**config.mk**
```make
export PLATFORM = ihp-sg13g2
export DESIGN_NAME = bus_transfer_sequencer_flat
export DESIGN_NICKNAME = d
export VERILOG_FILES = /design/src/rtl/bus_transfer_sequencer_if.sv /design/src/rtl/bus_transfer_sequencer.sv /design/src/flat_wrapper.sv
export SDC_FILE = /design/constraint.sdc
export NUM_CORES = 1
export LEC_CHECK = 0
export ABC_AREA = 1
export BUFFER_PORTS_ARGS = -buffer_cell sg13g2_buf_2
export CAP_MARGIN = 20
export CORE_ASPECT_RATIO = 1.4
export CORE_MARGIN = 20
export CORE_UTILIZATION = 50
export CTS_CLUSTER_DIAMETER = 150
export DETAILED_ROUTE_END_ITERATION = 16
export PLACE_DENSITY = 0.73
export SLEW_MARGIN = 10
export SYNTH_ARGS = -nofsm -noshare
export SYNTH_HDL_FRONTEND = slang
export SYNTH_SLANG_ARGS = --single-unit
```
**constraint.sdc**
```tcl
create_clock -name clk -period 3.5 [get_ports clk]
set_input_delay 0.525 -clock clk [delete_from_list [all_inputs] [get_ports clk]]
set_output_delay 0.525 -clock clk [all_outputs]
set_load 0.005 [all_outputs]
```
**src/rtl/bus_transfer_sequencer_if.sv**
```systemverilog
// Command handshake and register-file strobe bundle for the bus transfer sequencer.
// The master side issues transfer commands; the slave side (the sequencer)
// drives the per-register enable/set strobes and the external bus value.
interface bus_transfer_sequencer_if #(
   parameter int SELW = 2
);
   localparam int NREG = 2**SELW;

   logic            cmd_valid;
   logic            cmd_ready;
   logic [SELW-1:0] cmd_src;
   logic [SELW-1:0] cmd_dst;
   logic            cmd_ext;
   logic [7:0]      cmd_data;
   logic [NREG-1:0] reg_en;
   logic [NREG-1:0] reg_set;
   logic            ext_en;
   logic [7:0]      ext_data;
   logic            done;
   logic            busy;

   modport master (
      output cmd_valid, cmd_src, cmd_dst, cmd_ext, cmd_data,
      input  cmd_ready, reg_en, reg_set, ext_en, ext_data, done, busy
   );

   modport slave (
      input  cmd_valid, cmd_src, cmd_dst, cmd_ext, cmd_data,
      output cmd_ready, reg_en, reg_set, ext_en, ext_data, done, busy
   );
endinterface

```
**src/rtl/bus_transfer_sequencer.sv**
```systemverilog
// Bus transfer sequencer: queues up to two commands and steps each through
// DRIVE -> LATCH -> HOLD so the NAND-latch registers see the bus settle before
// set rises and stay driven while set falls. All strobes leave from flops.
module bus_transfer_sequencer #(
   parameter int SELW = 2
) (
   input  logic                    clk,
   input  logic                    rst_n,
   bus_transfer_sequencer_if.slave bus
);
   localparam int NREG = 2**SELW;

   typedef enum logic [1:0] {IDLE, DRIVE, LATCH, HOLD} state_t;

   typedef struct packed {
      logic [SELW-1:0] src;
      logic [SELW-1:0] dst;
      logic            ext;
      logic [7:0]      data;
   } cmd_t;

   state_t          state_q, state_d;
   logic [1:0]      count_q, count_d;
   cmd_t            q_q [2];
   cmd_t            q_d [2];
   cmd_t            cur_q, cur_d;
   cmd_t            in_cmd;
   logic [NREG-1:0] reg_en_q, reg_en_d;
   logic [NREG-1:0] reg_set_q, reg_set_d;
   logic            ext_en_q, ext_en_d;
   logic [7:0]      ext_data_q, ext_data_d;
   logic            done_q, done_d;
   logic            accept, start, pop, bypass, push;
   logic [1:0]      count_pop;

   function automatic logic [NREG-1:0] onehot(input logic [SELW-1:0] idx);
      logic [NREG-1:0] v;
      v      = '0;
      v[idx] = 1'b1;
      return v;
   endfunction

   // cmd_ready looks at the pre-pop count, so a full queue refuses even on a pop edge
   assign bus.cmd_ready = (count_q < 2'd2) & rst_n;
   assign accept        = bus.cmd_valid & bus.cmd_ready;
   assign in_cmd        = {bus.cmd_src, bus.cmd_dst, bus.cmd_ext, bus.cmd_data};

   assign bus.reg_en   = reg_en_q;
   assign bus.reg_set  = reg_set_q;
   assign bus.ext_en   = ext_en_q;
   assign bus.ext_data = ext_data_q;
   assign bus.done     = done_q;
   assign bus.busy     = (state_q != IDLE) | (count_q != 2'd0);

   // Queue bookkeeping: pick the next command (queue head or bypass) and update the FIFO
   always_comb begin
      start     = ((state_q == IDLE) || (state_q == HOLD)) && ((count_q != 2'd0) || accept);
      pop       = start && (count_q != 2'd0);
      bypass    = start && (count_q == 2'd0);
      push      = accept && !bypass;
      count_pop = pop ? (count_q - 2'd1) : count_q;
      count_d   = push ? (count_pop + 2'd1) : count_pop;
      q_d[0]    = q_q[0];
      q_d[1]    = q_q[1];
      if (pop) begin
         q_d[0] = q_q[1];
      end
      if (push) begin
         if (count_pop == 2'd0) begin
            q_d[0] = in_cmd;
         end else begin
            q_d[1] = in_cmd;
         end
      end
      cur_d = cur_q;
      if (pop) begin
         cur_d = q_q[0];
      end else if (bypass) begin
         cur_d = in_cmd;
      end
   end

   // Transfer FSM next state: HOLD chains straight into the next DRIVE when work is pending
   always_comb begin
      state_d = state_q;
      case (state_q)
         IDLE:    if (start) state_d = DRIVE;
         DRIVE:   state_d = LATCH;
         LATCH:   state_d = HOLD;
         HOLD:    state_d = start ? DRIVE : IDLE;
         default: state_d = IDLE;
      endcase
   end

   // Strobe values for the coming cycle, derived from next state and next command
   always_comb begin
      reg_en_d   = '0;
      reg_set_d  = '0;
      ext_en_d   = 1'b0;
      ext_data_d = 8'h00;
      done_d     = 1'b0;
      if (state_d != IDLE) begin
         if (cur_d.ext) begin
            ext_en_d   = 1'b1;
            ext_data_d = cur_d.data;
         end else begin
            reg_en_d = onehot(cur_d.src);
         end
         // a register copied onto itself is a no-op, so its set strobe is withheld
         if ((state_d == LATCH) && (cur_d.ext || (cur_d.src != cur_d.dst))) begin
            reg_set_d = onehot(cur_d.dst);
         end
         done_d = (state_d == HOLD);
      end
   end

   // Control state and output strobes; reset discards in-flight and queued work
   always_ff @(posedge clk) begin
      if (!rst_n) begin
         state_q    <= IDLE;
         count_q    <= 2'd0;
         reg_en_q   <= '0;
         reg_set_q  <= '0;
         ext_en_q   <= 1'b0;
         ext_data_q <= 8'h00;
         done_q     <= 1'b0;
      end else begin
         state_q    <= state_d;
         count_q    <= count_d;
         reg_en_q   <= reg_en_d;
         reg_set_q  <= reg_set_d;
         ext_en_q   <= ext_en_d;
         ext_data_q <= ext_data_d;
         done_q     <= done_d;
      end
   end

   // Command payload storage; contents are only meaningful when count/state say so
   always_ff @(posedge clk) begin
      q_q[0] <= q_d[0];
      q_q[1] <= q_d[1];
      cur_q  <= cur_d;
   end
endmodule

```
**src/flat_wrapper.sv**
```systemverilog
// flat-port wrapper written by rule: the top's interface ports become plain ports
module bus_transfer_sequencer_flat 
#(
   parameter int SELW = 2
)
  (clk, rst_n, bus_cmd_valid, bus_cmd_src, bus_cmd_dst, bus_cmd_ext, bus_cmd_data, bus_cmd_ready, bus_reg_en, bus_reg_set, bus_ext_en, bus_ext_data, bus_done, bus_busy);
  bus_transfer_sequencer_if #(.SELW(SELW)) bus_i ();
  input  logic clk;
  input  logic rst_n;
  input wire logic [$bits(bus_i.cmd_valid)-1:0] bus_cmd_valid;
  input wire logic [$bits(bus_i.cmd_src)-1:0] bus_cmd_src;
  input wire logic [$bits(bus_i.cmd_dst)-1:0] bus_cmd_dst;
  input wire logic [$bits(bus_i.cmd_ext)-1:0] bus_cmd_ext;
  input wire logic [$bits(bus_i.cmd_data)-1:0] bus_cmd_data;
  output wire logic [$bits(bus_i.cmd_ready)-1:0] bus_cmd_ready;
  output wire logic [$bits(bus_i.reg_en)-1:0] bus_reg_en;
  output wire logic [$bits(bus_i.reg_set)-1:0] bus_reg_set;
  output wire logic [$bits(bus_i.ext_en)-1:0] bus_ext_en;
  output wire logic [$bits(bus_i.ext_data)-1:0] bus_ext_data;
  output wire logic [$bits(bus_i.done)-1:0] bus_done;
  output wire logic [$bits(bus_i.busy)-1:0] bus_busy;
  assign bus_i.cmd_valid = bus_cmd_valid;
  assign bus_i.cmd_src = bus_cmd_src;
  assign bus_i.cmd_dst = bus_cmd_dst;
  assign bus_i.cmd_ext = bus_cmd_ext;
  assign bus_i.cmd_data = bus_cmd_data;
  assign bus_cmd_ready = bus_i.cmd_ready;
  assign bus_reg_en = bus_i.reg_en;
  assign bus_reg_set = bus_i.reg_set;
  assign bus_ext_en = bus_i.ext_en;
  assign bus_ext_data = bus_i.ext_data;
  assign bus_done = bus_i.done;
  assign bus_busy = bus_i.busy;
  bus_transfer_sequencer #(.SELW(SELW)) u_core (.clk(clk), .rst_n(rst_n), .bus(bus_i));
endmodule
```
After elaboration in Yosys (flattened, before gate mapping)
Memory sizes are Yosys's and may differ from the RTL's.
Cells that the tools add are included.
Word-level totals
  output and inout port bits: 20
  RAM bits: 26
  flip-flop bits (word level): 35
  logic and storage cells: 67
  memories: 1
  input port bits: 16
Memories
  u_core.q_q: depth 2, width 13, read ports 2, clocked after memory_dff 0, wr ports 2, line bus_transfer_sequencer.sv:24  | cmd_t q_q [2];
Operators by class
  reductions and logical operators: 21
  $add $sub $neg: 2
  $lt $le $gt $ge: 5
  mux-type cells: 16
  bitwise gates (word level): 5
  equality and inequality tests: 6
Operators by type and width (number)
  13-bit 2-to-1 mux: 5
  26-bit 2-to-1 mux: 1
  2-bit == test, second input constant: 4
  2-bit case mux with 4 select lines: 1
  1-bit logical AND: 7
  2-bit logical NOT: 3
  2-bit by 3-bit < comparator with 1-bit output, second input constant: 2
  2-bit 2-to-1 mux: 3
  3-bit AND reduction: 2
  2-bit nonzero test: 3
  1-bit demux with 2-bit select: 2
  2-bit by 1-bit greater-or-equal comparator with 1-bit output, second input constant: 2
  1-bit 2-to-1 mux: 4
  1-bit logical OR: 3
  3-bit OR reduction: 1
  2-bit by 1-bit adder with 2-bit output, second input constant: 1
  1-bit bitwise AND: 2
  2-bit by 1-bit == test with 1-bit output, second input constant: 1
  2-bit < comparator, second input constant: 1
  2-bit inequality test: 1
  1-bit inverter: 2
  2-bit AND reduction: 1
  2-bit by 1-bit subtractor with 2-bit output, second input constant: 1
  1-bit logical NOT: 1
  1-bit bitwise OR: 1

Depth between registers and ports, before layout
Gate-level depths: netlist of the first run.
  word-level depth: 12
  mapped depth: 13
  gate-level depth less buffers: 12

Least setup slack after synthesis of the first run
OpenSTA, ideal clock, no wires.
  path kind: input-to-reg
  start point: in bus_cmd_valid
  end point: reg u_core.reg_set_q[0] (netlist: u_core.bus.reg_set[0])
  arrival time: 1417 ps
  cell stages on the path: 11
  path slack: 1962 ps
  cells stage by stage: nand3_1 > inv_1 > nand3_1 > buf_4 > buf_8 > nand2_2 > nand3_1 > nand2_1 > nand3_1 > nor2_2 > nor3_1
RTL lines
  start: declaration: line flat_wrapper.sv:10  | input wire logic [$bits(bus_i.cmd_valid)-1:0] bus_cmd_valid;
  end signal: assignment: line bus_transfer_sequencer.sv:131  | reg_set_q <= reg_set_d;
  end: declaration: line bus_transfer_sequencer.sv:29  | logic [NREG-1:0] reg_set_q, reg_set_d;

==> results of run 1 <==
## power by group
group / internal [mW] / switching [mW]
registers: 1.29 / 0.0514
logic: 0.171 / 0.263
clock network: 0.346 / 0.188
## worst max-delay path by stage
| stage | from | endpoint | depth (start not counted) |
|---|---|---|---|
| 5_1_grt | u_core.state_q[1] | u_core.q_q[0][9] | 9 |
| 3_3_place_gp | rst_n | u_core.q_q[0][7] | 10 |
| 6_report | u_core.state_q[1] | u_core.q_q[0][9] | 9 |
| 3_5_place_dp | rst_n | u_core.q_q[0][9] | 10 |
| 2_1_floorplan | bus_cmd_valid | u_core.bus.reg_set[0] | 11 |
| 4_1_cts | u_core.state_q[1] | u_core.q_q[0][9] | 9 |
## cell families after synthesis
| family | Yosys count |
|---|---|
| simple gates | 137 |
| flops | 61 |
| buf+inv | 52 |
| compound gates | 47 |
| xor+xnor | 1 |
| other cells | 1 |
## Yosys cell counts, drive strengths merged
cell type	count
nand4	3
o21ai	25
a21o	2
nand3	25
nand3b	1
nor2b	11
nand2	63
dfrbpq	61
a21oi	19
xnor2	1
tiehi	1
nor3	22
buf	11
inv	41
nor2	12
a22oi	1
## flip-flops by register name, summed over array words and instances (netlist names)
name	flops
u_core.bus.done	1
u_core.q_q	26
u_core.bus.ext_data	8
u_core.state_q	2
u_core.bus.reg_en	4
u_core.count_q	2
u_core.bus.reg_set	4
u_core.bus.ext_en	1
u_core.cur_q	13
## metrics by stage
| step | area [um^2] | utilization | hold slack, ns |
|---|---|---|---|
| finish | 6100 | 0.644 | 0.284 |
| CTS | 6100 | 0.644 | 0.286 |
| floorplan | 5380 | - | 0.259 |
| global route | 6100 | 0.644 | 0.306 |
| detailed placement | 5690 | 0.601 | 0.278 |
| global placement | 5690 | 0.601 | 0.275 |
## worst reg2reg max path: stages (launching register included)
cell and delay (ns):
sg13g2_dfrbpq_1 0.22, sg13g2_xnor2_1 0.23, sg13g2_buf_1 0.19, sg13g2_nand3_1 0.30
sg13g2_nand2_1 0.12, sg13g2_nor2_2 0.10, sg13g2_inv_2 0.06, sg13g2_nand2_1 0.21
sg13g2_buf_1 0.20, sg13g2_o21ai_1 0.12
## final cells by class
| cell class | instances | area, um^2 | area share |
|---|---|---|---|
| Tie cell | 61 | 443 | 0.0726 |
| Multi-Input combinational cell | 185 | 1590 | 0.261 |
| Sequential cell | 61 | 2990 | 0.490 |
| Clock buffer | 17 | 392 | 0.0643 |
| Timing Repair Buffer | 51 | 434 | 0.0711 |
| Inverter | 41 | 234 | 0.0384 |
| Clock inverter | 3 | 16.3 | 0.00268 |
## per-layer routing
metal,vias up,part of all wire,GRT usage
Metal1,1198,-,-
Metal2,830,0.61,0.181
Metal3,20,0.38,0.0856
Metal4,0,0.012,0.000989
Metal5,-,0,0
==> metrics.md, run 1 <==
| Metric | Value |
|---|---|
| Data arrival time of the critical path | 2.08 ns |
| Power per cell area | 379 mW/mm^2 |
| TritonCTS clock tree | built |
| Mapped Cells | 299 |
| Cell count of the worst hold path | 1 |
| Seq cells post-synth | 61 |
| Maximum fanout count along the critical path | 8 |
| Critical path cell sequence | xnor2_1 -> buf_1 -> nand3_1 -> nand2_1 -> nor2_2 -> inv_2 -> nand2_1 -> buf_1 -> o21ai_1 |
| Number of clock sinks | 61 |
| Residual DRC | 0 |
| Die height | 158 um |
| CORE AREA | 0.00947 mm^2 |
| Clock skew after layout | 0.00333 ns |
| Effective utilization at floorplan | 0.522 |
| Largest area contributor in the synthesized netlist | sg13g2_dfrbpq_1 |
| Number of buffers created by CTS | 17 |
| Status | finished with violations |
| Number of vias per cell | 4.89 |
| Crit path launch type | flip-flop |
| Count of antenna diodes in the layout | 0 |
| Mapped cell area | 0.00495 mm^2 |
| Violated checks | fanout limit |
| Simple-gate share of the synthesized area | 0.231 |
| Fraction of layout cells with a size suffix above 1 | 0.150 |
| Metal4 Routed Length | 97 um |
| First-pass GRT wire length | 13100 um |
| Global-route usage over all layers | 0.0633 |
| Reg-to-reg setup timing slack | 1.62 ns |
| Critical-path top delay cell | sg13g2_nand3_1 |
| Clock-pin transition on the worst setup and hold timing paths | 0.03 ns |
| Kind of cell with the highest combined delay on the critical path | simple AND/OR/NAND/NOR gates |
| Mux cell area share after synthesis | 0 |
| Layout Nets | 434 |
| Worst-case reg-to-reg path depth | 9 |
| Leakage power summed over all cells | 236 nW |
| # Post-CTS Setup Buffers | 0 |
| Count of buffers inserted at the top-level ports | 35 |
| R2r startpoint | u_core.state_q[1] |
| Routed length on Metal3 | 3000 um |
| Compound-cell area share of the yosys netlist | 0.0880 |
| Router iterations before antenna repair | 4 |
| Via count of the routed design | 2048 |
| Worst Hold End | u_core.bus.done |
| Count of endpoints failing hold in the final timing report | 0 |
| Largest cells by area after synthesis | sg13g2_dfrbpq_1 (60%), sg13g2_nand2_1 (8.8%), sg13g2_nand3_1 (4.6%) |
| Max-fanout violation count | 1 |
| Data required time at the worst endpoint | 3.70 ns |
| Time the final worst path needs with I/O delays and setup | 1.88 ns |
| Via count of the first global-routing pass | 2145 |
| Area growth, synth to finish | 23.2% |
| Die area | 0.0196 mm^2 |
| Share of Yosys cell area claimed by the top area cell type | 0.604 |
| Initial antenna violation count | 0 |
| Yosys warnings | 1 |
| Worst min-delay path startpoint | u_core.state_q[0] |
| Routed length on Metal2 | 4890 um |
| Total Neg Setup Slack | 0 ns |
| Final antenna-violating net count | 0 |
| Sequential cell area fraction in the yosys report | 0.604 |
| Number of buffers between clock root and the deepest sink | 2 |
| Worst reg2reg path endpoint | u_core.q_q[0][9] |
| X dimension of the die | 124 um |
| Largest net degree at the start of global routing | 17 |
| Final cell count without fillers | 419 |
| Mean instance size in the synthesized netlist | 16.5 um^2 |
| Routed wire length | 7990 um |
| Count of standard-cell rows | 30 |
| Final worst slack | 1.62 ns |
| Maximum cell stage delay along the critical path | 0.30 ns |
| Final Max Slew Viols | 0 |
| Rel. slew slack | 0.878 |
| Worst path buffer plus inverter count | 3 |
| Cts-stage hold buffer count | 0 |
| Maximum clock rate | 531 MHz |
| MaxCap Viol Count | 0 |
| Number of top-level pins | 36 |
| Number of failing setup endpoints in the final timing report | 0 |
| H-tree level count | 4 |
| Setup repair after global routing missed its margin | no |
| Gr ovfl total | 0 |
| Clock insertion delay at the later pin of the skew report | 0.33 ns |
| Number of instances resized during post-cts repair | 0 |
| Path class of the lowest-slack min-delay path | reg -> reg |
| Critical path start-end classification | reg -> reg |
| Number of fillers in the final layout | 510 |
| Largest voltage drop on the vdd net | 3790 uV |
| Pre-CTS setup slack | 1.42 ns |
| Combinational family with the most area after synthesis | simple AND/OR/NAND/NOR gates |
| Half-perimeter wire length after placement | 6150 um |
| Cells after DPL | 399 |
| Library cells used by synthesis | 23 |
| Clock Root Buffer | sg13g2_buf_4 |
| Endpoint class of the critical path | flip-flop |
| Final estimated routing congestion in global placement | 0.485 |
| Slew at the pin with the worst max-slew slack | 0.306 ns |
| Part of the cycle the worst path needs | 0.538 |
| Most frequent cells in the layout | sg13g2_dfrbpq_1 (61), sg13g2_tiehi (61), sg13g2_nand2_1 (60) |
| Tap cells | 0 |
| Power consumption | 2.31 mW |
| WL per Instance | 19.1 um |
| Xor/xnor cell area share of the yosys netlist | 0.00293 |
| First-iteration detailed-routing DRC count | 93 |
No activity file was read; power rests on OpenSTA's default activity.
==> run 2, diff against run 1 <==
--- a/config.mk
+++ b/config.mk
@@ -5,7 +5,7 @@
 export SDC_FILE = /design/constraint.sdc
 export NUM_CORES = 1
 export LEC_CHECK = 0
-export ABC_AREA = 1
+export ABC_AREA = 0
 export BUFFER_PORTS_ARGS = -buffer_cell sg13g2_buf_2
 export CAP_MARGIN = 20
 export CORE_ASPECT_RATIO = 1.4
@@ -13,7 +13,7 @@
 export CORE_UTILIZATION = 50
 export CTS_CLUSTER_DIAMETER = 150
 export DETAILED_ROUTE_END_ITERATION = 16
-export PLACE_DENSITY = 0.73
+export PLACE_DENSITY = 0.76
 export SLEW_MARGIN = 10
 export SYNTH_ARGS = -nofsm -noshare
 export SYNTH_HDL_FRONTEND = slang
==> constraint.sdc (replaced) <==
create_clock -name clk -period 1.63 [get_ports clk]
set_input_delay 0.2445 -clock clk [delete_from_list [all_inputs] [get_ports clk]]
set_output_delay 0.2445 -clock clk [all_outputs]
set_load 0.005 [all_outputs]
==> metrics.md, run 2 <==
| Metric | Value |
|---|---|
| Layout Nets | 361 |
| Fraction of power consumed by the clock network | 0.234 |
| Routed wire length | 7310 um |
| Max-fanout violation count | 1 |
| Path class of the lowest-slack min-delay path | in -> reg |
| Int Pwr | 3.95 mW |
| Maximum clock rate | 668 MHz |
| Tap cells | 0 |
| Rel. slew slack | 0.859 |
| Synth top cells by count | sg13g2_dfrbpq_1 (61), sg13g2_mux2_1 (26), sg13g2_nand2_1 (22), sg13g2_a21oi_1 (19), sg13g2_nor2b_1 (18) |
| Maximum fanout count along the critical path | 8 |
| Comb pwr share | 0.179 |
| Largest area contributor in the synthesized netlist | sg13g2_dfrbpq_1 |
| Worst min-delay path startpoint | bus_cmd_data[1] |
| Area of all sequential standard cells | 0.00299 mm^2 |
| Largest cells by area after synthesis | sg13g2_dfrbpq_1 (62%), sg13g2_mux2_1 (9.9%), sg13g2_a21oi_1 (3.6%) |
| Via count of the first global-routing pass | 1878 |
| Global-route usage over all layers | 0.0572 |
| Area growth, synth to finish | 23.9% |
| Power share of the sequential group | 0.587 |
| Leakage power summed over all cells | 225 nW |
| Routed length on Metal3 | 2880 um |
| Max reg flops | 26 |
| Yosys warnings | 1 |
| Router iterations before antenna repair | 4 |
| Reg-to-reg setup timing slack | 0.13 ns |
| Violated checks | fanout limit |
| Metal4 Routed Length | 75 um |
| Mapped Cells | 226 |
| Clock skew after layout | 0.00324 ns |
| Power consumption | 4.90 mW |
| Library cells used by synthesis | 30 |
| Share of Yosys cell area claimed by the top area cell type | 0.624 |
| Most frequent cells in the layout | sg13g2_dfrbpq_1 (61), sg13g2_tiehi (61), sg13g2_buf_2 (37) |
| Residual DRC | 0 |
| Half-perimeter wire length after placement | 5780 um |
| Power per cell area | 825 mW/mm^2 |
| Count of standard-cell rows | 29 |
| Predominant post-synthesis flop cell | sg13g2_dfrbpq_1 |
| Slew at the pin with the worst max-slew slack | 0.354 ns |
| Effective utilization at floorplan | 0.532 |
| Clock insertion delay at the later pin of the skew report | 0.33 ns |
| Via count of the routed design | 1773 |
| Largest register by flop count | u_core.q_q |
| Sequential cell area fraction in the yosys report | 0.624 |
| Die area | 0.0191 mm^2 |
| Worst setup path startpoint | u_core.state_q[1] |
| Number of buffers created by CTS | 17 |
| Setup repair after global routing missed its margin | no |
| Number of top-level pins | 36 |
| First-iteration detailed-routing DRC count | 104 |
| Final worst slack | 0.132 ns |
| Worst reg2reg path endpoint | u_core.bus.reg_set[2] |
| Worst Hold End | u_core.q_q[0][1] |
| Mapped cell area | 0.00479 mm^2 |
| Die height | 156 um |
| Time the final worst path needs with I/O delays and setup | 1.50 ns |
| Part of the cycle the worst path needs | 0.919 |
| Total net switching power | 0.945 mW |
| Number of instances resized during post-cts repair | 0 |
| Count of endpoints failing hold in the final timing report | 0 |
| Crit path launch type | flip-flop |
| WL per Instance | 21.1 um |
| Most numerous cell in the Yosys netlist | sg13g2_dfrbpq_1 |
| Critical path start-end classification | reg -> reg |
| TritonCTS clock tree | built |
| X dimension of the die | 123 um |
| Data required time at the worst endpoint | 1.84 ns |
| H-tree level count | 4 |
| Number of vias per cell | 5.12 |
| Status | finished with violations |
| # Post-CTS Setup Buffers | 0 |
| Final estimated routing congestion in global placement | 0.498 |
| Number of failing setup endpoints in the final timing report | 0 |
| Endpoint class of the critical path | flip-flop |
| Data arrival time of the critical path | 1.70 ns |
| Largest voltage drop on the vdd net | 6100 uV |
| Multi-input gate area in the final layout | 0.00162 mm^2 |
| Clock Root Buffer | sg13g2_buf_4 |
| Total Neg Setup Slack | 0 ns |
| Gr ovfl total | 0 |
| Worst-case reg-to-reg path depth | 7 |
| Initial antenna violation count | 0 |
| Number of fillers in the final layout | 444 |
| Largest net degree at the start of global routing | 17 |
| Clock-pin transition on the worst setup and hold timing paths | 0.03 ns |
| First-pass GRT wire length | 11800 um |
| Number of clock sinks | 61 |
| Cell Area, Placed | 0.00553 mm^2 |
| Mean instance size in the synthesized netlist | 21.2 um^2 |
| Final Max Slew Viols | 0 |
| Seq cells post-synth | 61 |
| Design Area, Final | 0.00593 mm^2 |
| Count of antenna diodes in the layout | 0 |
| MaxCap Viol Count | 0 |
| Final antenna-violating net count | 0 |
| Fraction of layout cells with a size suffix above 1 | 0.173 |
| Pre-CTS setup slack | 0.122 ns |
| R2r startpoint | u_core.state_q[1] |
| Routed length on Metal2 | 4360 um |
| Cts-stage hold buffer count | 0 |
| CORE AREA | 0.00900 mm^2 |
| Count of buffers inserted at the top-level ports | 35 |
| Cell count of the worst hold path | 3 |
| Switching Share | 0.193 |
| Number of buffers between clock root and the deepest sink | 2 |
-- run 2: cell types whose count changed after synthesis, moves of 4 or more --
cell            change
sg13g2_mux2_1      +26
sg13g2_inv_1       -31
sg13g2_nor2_1       +8
sg13g2_nand2_1     -38
sg13g2_nand3_1     -22
sg13g2_nor2b_1      +7
sg13g2_nor2_2       -4
sg13g2_o21ai_1     -23
sg13g2_nor3_1      -18
sg13g2_a22oi_1      +9
-- run 2: routing by layer --
| metal | part of all wire | global-route usage | vias up |
|---|---|---|---|
| Metal1 | - | - | 1002 |
| Metal4 | 0.010 | 0 | 0 |
| Metal5 | 0 | 0 | - |
| Metal3 | 0.39 | 0.0825 | 13 |
| Metal2 | 0.60 | 0.157 | 758 |
-- run 2: layout make-up --
type                       instances  share of cell area
inverter                           7             0.00673
tie                               61              0.0746
sequential                        61               0.504
clock buffer                      17              0.0660
timing repair buffer              51              0.0737
multi-input combinational        146               0.273
clock inverter                     3             0.00275
-- run 2: cell families after synthesis --
family	count (synthesis)	share of synthesized area
simple gates	78	0.142
mux	28	0.107
other cells	1	0.00152
buf+inv	18	0.0364
flops	61	0.624
compound gates	36	0.0769
xor+xnor	4	0.0121
-- run 2: power groups by stage --
stage | Combinational (mW) | Clock [mW] | Sequential, mW
after floorplan | 0.679 | 0 | 2.85
after global placement | 0.854 | 0 | 2.89
after detailed placement | 0.879 | 0 | 2.90
after CTS | 0.882 | 1.17 | 2.88
after global routing | 0.972 | 1.24 | 2.91
final | 0.875 | 1.15 | 2.88
-- run 2: stage by stage --
stage,util,cells,hold slack [ns]
2_1_floorplan,-,286,0.272
3_3_place_gp,0.614,326,0.294
3_5_place_dp,0.614,326,0.302
4_1_cts,0.660,346,0.111
5_1_grt,0.660,346,0.108
6_report,0.660,346,0.114
-- run 2: worst max-delay path by stage --
stage / slack, ns / depth (start not counted) / end
3_5_place_dp: 0.12 / 7 / u_core.bus.reg_set[2]
4_1_cts: 0.13 / 6 / u_core.bus.ext_data[4]
2_1_floorplan: 0.36 / 7 / u_core.bus.reg_set[0]
6_report: 0.13 / 7 / u_core.bus.reg_set[2]
5_1_grt: 0.003 / 7 / u_core.q_q[0][2]
3_3_place_gp: 0.20 / 7 / u_core.q_q[0][4]
-- run 2: worst max-delay path, stage by stage, from the launching register on --
cell	delay, ns
sg13g2_dfrbpq_1	0.23
sg13g2_xor2_1	0.30
sg13g2_a21o_1	0.19
sg13g2_buf_1	0.20
sg13g2_a22oi_1	0.12
sg13g2_and2_1	0.14
sg13g2_inv_1	0.11
sg13g2_a21oi_1	0.08
==> run 3, diff against run 2 <==
--- a/config.mk
+++ b/config.mk
@@ -13,7 +13,8 @@
 export CORE_UTILIZATION = 50
 export CTS_CLUSTER_DIAMETER = 150
 export DETAILED_ROUTE_END_ITERATION = 16
-export PLACE_DENSITY = 0.76
+export HOLD_SLACK_MARGIN = 0.1
+export PLACE_DENSITY = 0.74
 export SLEW_MARGIN = 10
 export SYNTH_ARGS = -nofsm -noshare
 export SYNTH_HDL_FRONTEND = slang
==> metrics.md, run 3 (same netlist as run 2, synthesis figures left out) <==
| Metric | Value |
|---|---|
| R2r startpoint | u_core.state_q[1] |
| Number of buffers created by CTS | 17 |
| Leakage power summed over all cells | 224 nW |
| Critical-path top delay cell | sg13g2_xnor2_1 |
| Path class of the lowest-slack min-delay path | in -> reg |
| Number of buffers between clock root and the deepest sink | 2 |
| Time the final worst path needs with I/O delays and setup | 1.40 ns |
| Critical path cell sequence | xnor2_1 -> xnor2_1 -> nand3_1 -> buf_1 -> buf_1 -> a21oi_1 |
| Count of endpoints failing hold in the final timing report | 0 |
| WL per Instance | 21.7 um |
| Die area | 0.0191 mm^2 |
| Final Max Slew Viols | 0 |
| Number of clock sinks | 61 |
| Area growth, synth to finish | 25.0% |
| Routed wire length | 7640 um |
| Worst min-delay path startpoint | bus_cmd_data[2] |
| Clock insertion delay at the later pin of the skew report | 0.33 ns |
| Clock-pin transition on the worst setup and hold timing paths | 0.03 ns |
| Part of the cycle the worst path needs | 0.860 |
| MaxCap Viol Count | 0 |
| Count of standard-cell rows | 29 |
| Crit path launch type | flip-flop |
| X dimension of the die | 123 um |
| Number of failing setup endpoints in the final timing report | 0 |
| Final worst slack | 0.228 ns |
| Number of instances resized during post-cts repair | 0 |
| Count of buffers inserted at the top-level ports | 35 |
| Via count of the routed design | 1772 |
| Maximum cell stage delay along the critical path | 0.26 ns |
| Count of antenna diodes in the layout | 0 |
| Worst Hold End | u_core.q_q[0][2] |
| Reg-to-reg setup timing slack | 0.23 ns |
| Router iterations before antenna repair | 4 |
| Rel. slew slack | 0.861 |
| Pre-CTS setup slack | 0.109 ns |
| Effective utilization at floorplan | 0.532 |
| First-pass GRT wire length | 11900 um |
| Endpoint class of the critical path | flip-flop |
| Layout Nets | 367 |
| Clock Root Buffer | sg13g2_buf_4 |
| TritonCTS clock tree | built |
| Total Neg Setup Slack | 0 ns |
| Die height | 156 um |
| Global-route usage over all layers | 0.0589 |
| Most frequent cells in the layout | sg13g2_dfrbpq_1 (61), sg13g2_tiehi (61), sg13g2_buf_2 (37) |
| Cell count of the worst hold path | 3 |
| Area of all sequential standard cells | 0.00299 mm^2 |
| Status | finished with violations |
| Worst path buffer plus inverter count | 2 |
| Data arrival time of the critical path | 1.60 ns |
| Final antenna-violating net count | 0 |
| Power per cell area | 821 mW/mm^2 |
| Half-perimeter wire length after placement | 5870 um |
| First-iteration detailed-routing DRC count | 92 |
| Max reg flops | 26 |
| Tap cells | 0 |
| Multi-input gate area in the final layout | 0.00162 mm^2 |
| Gr ovfl total | 0 |
| Worst reg2reg path endpoint | u_core.q_q[0][1] |
| Residual DRC | 0 |
| Maximum clock rate | 713 MHz |
| Kind of cell with the highest combined delay on the critical path | XOR/XNOR gates |
| Largest voltage drop on the vdd net | 15600 uV |
| CORE AREA | 0.00900 mm^2 |
| Clock skew after layout | 0.00512 ns |
| Maximum fanout count along the critical path | 8 |
| Number of vias per cell | 5.03 |
| Fraction of layout cells with a size suffix above 1 | 0.170 |
| Critical path start-end classification | reg -> reg |
| Max-fanout violation count | 1 |
| Setup repair after global routing missed its margin | no |
| Number of top-level pins | 36 |
| Final estimated routing congestion in global placement | 0.495 |
| H-tree level count | 4 |
| Data required time at the worst endpoint | 1.83 ns |
| Violated checks | fanout limit |
| Largest register by flop count | u_core.q_q |
| Slew at the pin with the worst max-slew slack | 0.347 ns |
| Initial antenna violation count | 0 |
| Worst-case reg-to-reg path depth | 6 |
| Largest net degree at the start of global routing | 17 |
| Via count of the first global-routing pass | 1867 |
| Number of fillers in the final layout | 438 |
-- run 3: cell types whose count changed in the layout (fill, tap and decap cells not counted) --
| cell | before | now |
|---|---|---|
| sg13g2_buf_1 | 14 | 19 |
| sg13g2_dlygate4sd3_1 | 0 | 1 |
-- run 3: timing repair --
action,4_1_cts,5_1_grt
hold buffers,0,1
endpoints found under the hold margin,0,1
setup buffers,0,2
endpoints found under the setup margin,0,5
-- run 3: tightest hold or removal path, cell delays in order --
cell and delay [ns]:
sg13g2_buf_2 0.07, sg13g2_nor2_1 0.07, sg13g2_a21oi_1 0.03
-- run 3: worst max-delay path by stage --
stage / start / to / slack [ns] / cells past startpoint
floorplan: rst_n / u_core.bus.reg_set[0] / 0.36 / 7
global placement: u_core.state_q[1] / u_core.bus.reg_set[3] / 0.13 / 7
detailed placement: u_core.state_q[1] / u_core.bus.reg_set[3] / 0.11 / 7
CTS: u_core.state_q[1] / u_core.bus.reg_set[3] / 0.10 / 7
global route: u_core.state_q[0] / u_core.q_q[0][1] / 0.09 / 6
finish: u_core.state_q[1] / u_core.q_q[0][1] / 0.23 / 6
-- run 3: cell type report --
type,count,area share
clock buffers,17,0.0655
clock inverters,3,0.00273
inverters,7,0.00667
multi-input cells,146,0.270
flip-flops and latches,61,0.499
tie cells,61,0.0739
repair buffers,57,0.0818
-- run 3: through the flow --
step	hold WS (ns)	utilization	cells	power [mW]	cell area (um^2)
2_1_floorplan	0.272	-	286	3.53	5220
3_3_place_gp	0.290	0.616	329	3.76	5550
3_5_place_dp	0.296	0.616	329	3.78	5550
4_1_cts	0.102	0.662	349	4.95	5950
5_1_grt	0.108	0.665	352	5.14	5990
6_report	0.121	0.665	352	4.92	5990
-- run 3: where the power goes --
| part | switching [mW] | internal (mW) |
|---|---|---|
| registers | 0.146 | 2.73 |
| logic | 0.402 | 0.487 |
| clock network | 0.407 | 0.743 |
-- run 3: metal layers --
metal	wire length, um	vias to the layer above	global-route usage
Metal5	0	-	0
Metal1	-	1020	-
Metal3	2910	26	0.0843
Metal4	130	0	0
Metal2	4600	726	0.163
